### config.mk
export PLATFORM = ihp-sg13g2
export DESIGN_NAME = mem_port_arbiter_flat
export DESIGN_NICKNAME = d
export VERILOG_FILES = /design/src/rtl/cpu_pkg.sv /design/src/rtl/mem_port_arbiter_if.sv /design/src/rtl/mem_port_arbiter.sv /design/src/flat_wrapper.sv
export SDC_FILE = /design/constraint.sdc
export NUM_CORES = 1
export LEC_CHECK = 0
export BUFFER_PORTS_ARGS = -buffer_cell sg13g2_buf_2
export CAP_MARGIN = 20
export CORE_MARGIN = 24
export CORE_UTILIZATION = 50
export CTS_CLUSTER_DIAMETER = 30
export DETAILED_ROUTE_END_ITERATION = 12
export MAX_ROUTING_LAYER = Metal4
export PLACE_DENSITY = 0.86
export SLEW_MARGIN = 20
export SYNTH_ARGS = -nofsm -noshare
export SYNTH_HDL_FRONTEND = slang
export SYNTH_SLANG_ARGS = --single-unit
### constraint.sdc
create_clock -name clk -period 3.4 [get_ports clk]
set_input_delay 0.34 -clock clk [delete_from_list [all_inputs] [get_ports clk]]
set_output_delay 0.34 -clock clk [all_outputs]
set_load 0.05 [all_outputs]
### src/rtl/cpu_pkg.sv
// Shared CPU definitions: memory-port arbiter state encoding and requester ids.
package cpu_pkg;

  typedef enum logic [1:0] {
    ARB_IDLE  = 2'd0,
    ARB_ISSUE = 2'd1,
    ARB_WAIT  = 2'd2
  } arb_state_t;

  localparam logic REQ_I = 1'b0;
  localparam logic REQ_D = 1'b1;

endpackage

### src/rtl/mem_port_arbiter_if.sv
// Bundle of the I-port, D-port and unified-memory signals around the arbiter.
// slave = arbiter side, master = requesters plus memory side.
interface mem_port_arbiter_if #(
  parameter int ADDR_W = 10,
  parameter int DATA_W = 32
) ();

  // instruction fetch port
  logic              i_req;
  logic [ADDR_W-1:0] i_addr;
  logic              i_gnt;
  logic              i_rvalid;
  logic [DATA_W-1:0] i_rdata;

  // load/store port
  logic              d_req;
  logic              d_we;
  logic [ADDR_W-1:0] d_addr;
  logic [DATA_W-1:0] d_wdata;
  logic              d_gnt;
  logic              d_rvalid;
  logic [DATA_W-1:0] d_rdata;

  // memory side
  logic              mem_en;
  logic              mem_we;
  logic [ADDR_W-3:0] mem_addr;
  logic [DATA_W-1:0] mem_wdata;
  logic [DATA_W-1:0] mem_rdata;

  logic              busy;

  modport slave (
    input  i_req, i_addr, d_req, d_we, d_addr, d_wdata, mem_rdata,
    output i_gnt, i_rvalid, i_rdata, d_gnt, d_rvalid, d_rdata,
           mem_en, mem_we, mem_addr, mem_wdata, busy
  );

  modport master (
    output i_req, i_addr, d_req, d_we, d_addr, d_wdata, mem_rdata,
    input  i_gnt, i_rvalid, i_rdata, d_gnt, d_rvalid, d_rdata,
           mem_en, mem_we, mem_addr, mem_wdata, busy
  );

endinterface

### src/rtl/mem_port_arbiter.sv
// Shares one single-port synchronous memory between the instruction-fetch
// (I) and load/store (D) ports. D has priority, but I is granted once D has
// won STARVE_MAX consecutive grants while I was waiting.
module mem_port_arbiter
  import cpu_pkg::*;
#(
  parameter int ADDR_W     = 10,
  parameter int DATA_W     = 32,
  parameter int MEM_LAT    = 1,
  parameter int STARVE_MAX = 4
) (
  input  logic               clk,
  input  logic               reset,
  mem_port_arbiter_if.slave  bus
);

  localparam int CNT_W = (MEM_LAT > 1) ? $clog2(MEM_LAT) : 1;
  localparam int STV_W = $clog2(STARVE_MAX + 1);
  localparam logic [CNT_W-1:0] LAT_LOAD = CNT_W'(MEM_LAT - 1);
  localparam logic [STV_W-1:0] STV_TOP  = STV_W'(STARVE_MAX);

  arb_state_t        state;
  arb_state_t        next_state;

  logic              grant_i;
  logic              grant_d;
  logic              done;

  logic              req_id;
  logic              lat_we;
  logic [ADDR_W-3:0] lat_addr;
  logic [DATA_W-1:0] lat_wdata;
  logic [CNT_W-1:0]  lat_cnt;
  logic [STV_W-1:0]  starve_cnt;

  logic              i_gnt_r;
  logic              d_gnt_r;
  logic              i_rvalid_r;
  logic              d_rvalid_r;
  logic [DATA_W-1:0] i_rdata_r;
  logic [DATA_W-1:0] d_rdata_r;

  // Byte-offset bits never reach the word-addressed memory.
  logic unused_addr_bits;
  assign unused_addr_bits = ^{bus.i_addr[1:0], bus.d_addr[1:0]};

  // State register.
  always_ff @(posedge clk or posedge reset) begin
    if (reset) state <= ARB_IDLE;
    else       state <= next_state;
  end

  // Next-state, arbitration decision and memory strobes.
  always_comb begin
    next_state    = state;
    grant_i       = 1'b0;
    grant_d       = 1'b0;
    done          = 1'b0;
    bus.mem_en    = 1'b0;
    bus.mem_we    = 1'b0;
    bus.mem_addr  = '0;
    bus.mem_wdata = '0;
    unique case (state)
      ARB_IDLE: begin
        if (bus.d_req && !(bus.i_req && starve_cnt == STV_TOP)) grant_d = 1'b1;
        else if (bus.i_req)                                     grant_i = 1'b1;
        if (grant_i || grant_d) next_state = ARB_ISSUE;
      end
      ARB_ISSUE: begin
        bus.mem_en    = 1'b1;
        bus.mem_we    = lat_we;
        bus.mem_addr  = lat_addr;
        bus.mem_wdata = lat_wdata;
        next_state    = lat_we ? ARB_IDLE : ARB_WAIT;
      end
      ARB_WAIT: begin
        if (lat_cnt == '0) begin
          done       = 1'b1;
          next_state = ARB_IDLE;
        end
      end
      default: next_state = ARB_IDLE;
    endcase
  end

  // Grant pulses, payload latch, latency countdown and read-data return.
  always_ff @(posedge clk or posedge reset) begin
    if (reset) begin
      i_gnt_r    <= 1'b0;
      d_gnt_r    <= 1'b0;
      i_rvalid_r <= 1'b0;
      d_rvalid_r <= 1'b0;
      i_rdata_r  <= '0;
      d_rdata_r  <= '0;
      req_id     <= REQ_I;
      lat_we     <= 1'b0;
      lat_addr   <= '0;
      lat_wdata  <= '0;
      lat_cnt    <= '0;
    end else begin
      i_gnt_r    <= grant_i;
      d_gnt_r    <= grant_d;
      i_rvalid_r <= 1'b0;
      d_rvalid_r <= 1'b0;
      if (grant_d) begin
        req_id    <= REQ_D;
        lat_we    <= bus.d_we;
        lat_addr  <= bus.d_addr[ADDR_W-1:2];
        lat_wdata <= bus.d_wdata;
      end else if (grant_i) begin
        req_id    <= REQ_I;
        lat_we    <= 1'b0;
        lat_addr  <= bus.i_addr[ADDR_W-1:2];
        lat_wdata <= '0;
      end
      if (state == ARB_ISSUE) begin
        if (lat_we) d_rvalid_r <= 1'b1;
        else        lat_cnt    <= LAT_LOAD;
      end else if (state == ARB_WAIT && !done) begin
        lat_cnt <= lat_cnt - 1'b1;
      end
      if (done) begin
        if (req_id == REQ_D) begin
          d_rvalid_r <= 1'b1;
          d_rdata_r  <= bus.mem_rdata;
        end else begin
          i_rvalid_r <= 1'b1;
          i_rdata_r  <= bus.mem_rdata;
        end
      end
    end
  end

  // Consecutive D grants taken while I is waiting, saturating.
  always_ff @(posedge clk or posedge reset) begin
    if (reset)                               starve_cnt <= '0;
    else if (!bus.i_req || grant_i)          starve_cnt <= '0;
    else if (grant_d && starve_cnt != STV_TOP) starve_cnt <= starve_cnt + 1'b1;
  end

  assign bus.i_gnt    = i_gnt_r;
  assign bus.d_gnt    = d_gnt_r;
  assign bus.i_rvalid = i_rvalid_r;
  assign bus.d_rvalid = d_rvalid_r;
  assign bus.i_rdata  = i_rdata_r;
  assign bus.d_rdata  = d_rdata_r;
  assign bus.busy     = (state != ARB_IDLE);

endmodule
### src/flat_wrapper.sv
// flat-port wrapper written by rule: the top's interface ports become plain ports
module mem_port_arbiter_flat import cpu_pkg::*;
#(
  parameter int ADDR_W     = 10,
  parameter int DATA_W     = 32,
  parameter int MEM_LAT    = 1,
  parameter int STARVE_MAX = 4
)
  (clk, reset, bus_i_req, bus_i_addr, bus_d_req, bus_d_we, bus_d_addr, bus_d_wdata, bus_mem_rdata, bus_i_gnt, bus_i_rvalid, bus_i_rdata, bus_d_gnt, bus_d_rvalid, bus_d_rdata, bus_mem_en, bus_mem_we, bus_mem_addr, bus_mem_wdata, bus_busy);
  mem_port_arbiter_if #(.ADDR_W(ADDR_W), .DATA_W(DATA_W)) bus_i ();
  input  logic clk;
  input  logic reset;
  input wire logic [$bits(bus_i.i_req)-1:0] bus_i_req;
  input wire logic [$bits(bus_i.i_addr)-1:0] bus_i_addr;
  input wire logic [$bits(bus_i.d_req)-1:0] bus_d_req;
  input wire logic [$bits(bus_i.d_we)-1:0] bus_d_we;
  input wire logic [$bits(bus_i.d_addr)-1:0] bus_d_addr;
  input wire logic [$bits(bus_i.d_wdata)-1:0] bus_d_wdata;
  input wire logic [$bits(bus_i.mem_rdata)-1:0] bus_mem_rdata;
  output wire logic [$bits(bus_i.i_gnt)-1:0] bus_i_gnt;
  output wire logic [$bits(bus_i.i_rvalid)-1:0] bus_i_rvalid;
  output wire logic [$bits(bus_i.i_rdata)-1:0] bus_i_rdata;
  output wire logic [$bits(bus_i.d_gnt)-1:0] bus_d_gnt;
  output wire logic [$bits(bus_i.d_rvalid)-1:0] bus_d_rvalid;
  output wire logic [$bits(bus_i.d_rdata)-1:0] bus_d_rdata;
  output wire logic [$bits(bus_i.mem_en)-1:0] bus_mem_en;
  output wire logic [$bits(bus_i.mem_we)-1:0] bus_mem_we;
  output wire logic [$bits(bus_i.mem_addr)-1:0] bus_mem_addr;
  output wire logic [$bits(bus_i.mem_wdata)-1:0] bus_mem_wdata;
  output wire logic [$bits(bus_i.busy)-1:0] bus_busy;
  assign bus_i.i_req = bus_i_req;
  assign bus_i.i_addr = bus_i_addr;
  assign bus_i.d_req = bus_d_req;
  assign bus_i.d_we = bus_d_we;
  assign bus_i.d_addr = bus_d_addr;
  assign bus_i.d_wdata = bus_d_wdata;
  assign bus_i.mem_rdata = bus_mem_rdata;
  assign bus_i_gnt = bus_i.i_gnt;
  assign bus_i_rvalid = bus_i.i_rvalid;
  assign bus_i_rdata = bus_i.i_rdata;
  assign bus_d_gnt = bus_i.d_gnt;
  assign bus_d_rvalid = bus_i.d_rvalid;
  assign bus_d_rdata = bus_i.d_rdata;
  assign bus_mem_en = bus_i.mem_en;
  assign bus_mem_we = bus_i.mem_we;
  assign bus_mem_addr = bus_i.mem_addr;
  assign bus_mem_wdata = bus_i.mem_wdata;
  assign bus_busy = bus_i.busy;
  mem_port_arbiter #(.ADDR_W(ADDR_W), .DATA_W(DATA_W), .MEM_LAT(MEM_LAT), .STARVE_MAX(STARVE_MAX)) u_core (.clk(clk), .reset(reset), .bus(bus_i));
endmodule
After elaboration in Yosys (flattened, before gate mapping) --
Index checks and enable logic that the tools add are counted. Widths: inputs -> output; s select.
Storage, ports and cells: register bits 116, input port bits 89, output and inout port bits 111, word-level logic and storage cells 76
Cells by class: add/subtract/negate cells 2, equality and inequality tests 7, muxes and demuxes 35, bitwise operators 1, reductions and logical operators 18
Operator list (number):
- $mux 32 | 3
- $mux 8 | 3
- $mux 1 | 23
- $reduce_and 2->1 | 4
- $reduce_bool 2->1 | 4
- $mux 2 | 3
- $mux 3 | 2
- $pmux 2 s3 | 1
- $logic_and 1x1->1 | 4
- $ne 2x2->1 const B | 2
- $add 3x1->3 const B | 1
- $eq 3x3->1 const B | 1
- $logic_not 1->1 | 3
- $ne 3x3->1 const B | 1
- $eq 2x1->1 const B | 1
- $eq 2x2->1 const B | 1
- $logic_not 2->1 | 1
- $logic_or 1x1->1 | 2
- $ne 2x1->1 const B | 1
- $not 1->1 | 1
- $sub 1x1->1 const B | 1

Logic depth before layout (Yosys ltp) --
word-level depth 10, gate-level depth with buffers 6, gate-level depth less buffers 5

Least setup slack after synthesis --
Ideal clock, no wire load.
path kind register -> output, start point register u_core.state[0], end point output port bus_mem_addr[5], arrival 969 ps, required time 3060 ps, path slack 2091 ps, cell stages (with the launch flop) 5, buffers on the path 2, path through dfrbpq_1 -> nor2b_1 -> buf_1 -> buf_1 -> and2_1
On the way: longest elaborated chain between the ends 2
Ends and longest elaborated chain:
- from (decl) | line mem_port_arbiter.sv:22 | arb_state_t state;
- from (signal assigned) | line mem_port_arbiter.sv:50 | else state <= next_state;
- $eq 2x1->1 | line mem_port_arbiter.sv:63 | unique case (state)
- $mux 8 | line mem_port_arbiter.sv:63
- to (decl) | line flat_wrapper.sv:28 | output wire logic [$bits(bus_i.mem_addr)-1:0] bus_mem_addr;
Every way passes these cells.

Final worst setup path --
start point register u_core.state[0], end point output port bus_mem_wdata[1]
On the way: longest elaborated chain between the ends 2
Ends and longest elaborated chain:
- $eq 2x1->1 | line mem_port_arbiter.sv:63
- $mux 32 | line mem_port_arbiter.sv:63
- to (decl) | line flat_wrapper.sv:29 | output wire logic [$bits(bus_i.mem_wdata)-1:0] bus_mem_wdata;
Every way passes these cells.

==> results.yml <==
yosys:
  muxShareOfSynthArea_pct: 12.8
  synth_area_leaders: "dfrbpq_1 (63%), mux2_1 (13%), a21o_1 (4.9%)"
  syn_area_per_cell_um2: 23.5
  ys_types: 25
  ys_ff_latch: 116
  yosysTopAreaCellShare_pct: 62.8
  syn_inst: 385
  ys_warn_count: 1
  synthXorXnorAreaFrac_pct: 0
  syn_nets: 474
  netlist_area_um2: 9050
  ys_seq_area_share_pct: 62.8
  synth_comb_area_leader: "multiplexers"
  synth_compound_area_share_pct: 6.92
  synth_simple_gate_area_share_pct: 12.1
  synth_top_cell_by_area: "dfrbpq_1"
route:
  num_vias: 3748
  ant_nets: 0
  drt_wl_total_um: 21200
  avgRoutedWirePerCell_um: 31.9
  wl_metal4_um: 208
  wl_metal2_um: 10700
  drt-initial-drc-count: 257
  via_per_inst: 5.64
  dr_wl_metal3_um: 10400
  first_pass_iters: 4
  post-route-drc-count: 0
timing:
  post-route-period-util_pct: 62.4
  finClkSkew_ns: 0.00874
  setup_tns_ns: 0
  grt_setup_unrepaired: "no"
  fin_crit_ns: 2.12
  hold_violations: 0
  timing.hold.ws_ns: 0.102
  finalSetupViolCount: 0
  max_freq_ghz: 0.471
  max_slew.worst_pin.slew_ns: 0.306
  relSlewSlack_pct: 87.8
  drv_slew: 0
  drv_fanout: 1
  layout_setup_ws_ns: 1.28
floorplan:
  initial_core_util_pct: 52.4
  taps: 0
  dieHeight_um: 183
  die-width_um: 183
  core_area_um2: 17300
  rows: 34
  io_pins: 200
  dieArea_um2: 33300
worst_setup_path:
  end_kind: "output pin"
  cp_max_fo: 8
  worst_ep_required_time_ns: 3.06
  worstSetupPathType: "reg -> out"
  start_kind: "flip-flop"
  worst_ep_arrival_time_ns: 1.78
grt:
  grt_max_degree: 17
  grt_pass1_vias: 4229
  grt.total_usage_pct: 11.8
  grt_pass1_wl_um: 31800
  grt.overflow.total: 0
  antenna_found_initial: 0
cts:
  cts_buffer_depth: 3
  insertion_delay_ns: 0.42
  post-cts-setup-buffers: 0
  post_cts_resized: 0
  htreeDepth: 5
  numCtsBuffers: 49
  clkTransAtPathRegs_ns: 0.04
  cts.sink_count: 116
  root_buffer: "buf_4"
  cts_tree: "built"
  hold_buffers: 0
pwr:
  cellPowerDensity_nw_per_um2: 557
  total_power_mw: 6.49
  comb_power_share_pct: 37.0
  pwr-share-clk_pct: 17.4
  power.internal_mw: 4.31
  leakage_nw: 448
  switchingPower_mw: 2.18
  ir_drop_uv: 3360
  sw_frac_of_total_pct: 33.6
  seqPwrFrac_pct: 45.6
place:
  placed_cells: 604
  place_hpwl_um: 16700
  dpl_worst_slack_ns: 1.70
  dpl-instance-area_um2: 10700
  gp_congestion: 0.759
  io_buffer_count: 195
job:
  cap_violations: 0
final_layout:
  final_cell_area_um2: 11600
  antennaDiodeCount: 0
  final_cell_mix: "buf_2 (195), dfrbpq_1 (116), mux2_1 (64)"
  regArea_um2: 5680
  nets: 744
  fin_util_pct: 67.4
  fillerInstances: 754
  multi_input_area_um2: 2880
  instances_no_fill: 665
  final_common_cell: "buf_2"
  area_growth_pct: 28.6
  drive_gt1_share_pct: 37.9
worst_hold_path:
  hold_path_class: "in -> reg"
outcome:
  status: "complete, but fails checks"
  violations: "fanout limit"
[worst max-delay path: stages, from the launching register on]
cell and delay (ns):
dfrbpq_1 0.21, nor2b_1 0.30, buf_1 0.22, buf_1 0.18, buf_1 0.18, and2_1 0.13
buf_2 0.15
[sequential cells by signal (all words and copies together), names as in the netlist]
| signal | count |
|---|---|
| u_core.lat_addr | 8 |
| u_core.bus.i_gnt | 1 |
| u_core.bus.d_rvalid | 1 |
| u_core.bus.d_gnt | 1 |
| u_core.lat_wdata | 32 |
| u_core.bus.i_rdata | 32 |
| u_core.lat_cnt | 1 |
| u_core.lat_we | 1 |
| u_core.starve_cnt | 3 |
| u_core.req_id | 1 |
| u_core.bus.d_rdata | 32 |
| u_core.bus.i_rvalid | 1 |
| u_core.state | 2 |
[area by class of cell]
cell class                 count  share of cell area, %
clock buffer                  49                   7.35
clock inverter                12                  0.561
inverter                       8                  0.405
multi-input combinational    238                   24.8
sequential                   116                   48.8
timing repair buffer         242                   18.1
[cells by family after synthesis]
logic type	after synthesis
multiplexers	64
AO/OA/AOI/OAI	49
flip-flops	116
buffers and inverters	31
AND/OR/NAND/NOR	125
[power by group through the flow]
stage	logic [mW]	registers (mW)	clock network, mW
after floorplan	1.19	3.56	0
after global placement	2.36	2.94	0
after detailed placement	2.41	2.97	0
after CTS	2.43	2.96	1.14
after global routing	2.54	3.01	1.22
final	2.40	2.96	1.13
[synthesized netlist by cell type]
cell / n
o21ai_1: 2
nor3_1: 1
mux2_1: 64
nand3_1: 2
nand2_2: 1
a21o_1: 35
nor2_2: 2
buf_1: 6
nor2b_1: 37
a221oi_1: 8
dfrbpq_1: 116
buf_16: 3
nand2b_1: 1
nand4_1: 5
nor2_1: 25
and2_1: 44
nand2_1: 6
inv_2: 2
a21oi_2: 2
buf_4: 3
buf_8: 8
nor2b_2: 1
inv_1: 6
a21oi_1: 2
buf_2: 3
[path summary, 6_finish.rpt]
path                                         start                      to  slack (ns)  depth (start not counted)
worst max-delay path               u_core.state[0]        bus_mem_wdata[1]        1.28                          6
worst min-delay path               bus_d_wdata[11]    u_core.lat_wdata[11]        0.10                          2
worst max register to register     u_core.state[1]  u_core.bus.d_rdata[29]        1.74                          7
worst min register to register  u_core.lat_addr[3]      u_core.lat_addr[3]        0.31                          2
max in group asynchronous                    reset  u_core.bus.i_rdata[21]        2.13                          6
min in group asynchronous                    reset     u_core.lat_wdata[3]        0.28                          2
[per-layer routing]
layer	vias to the layer above	GRT usage (%)	part of all wire (%)
Metal5	-	-	0
Metal4	0	0	0.98
Metal3	34	14.7	49
Metal2	1758	19.9	50
Metal1	1956	-	-
No activity file was read; power rests on OpenSTA's default activity.
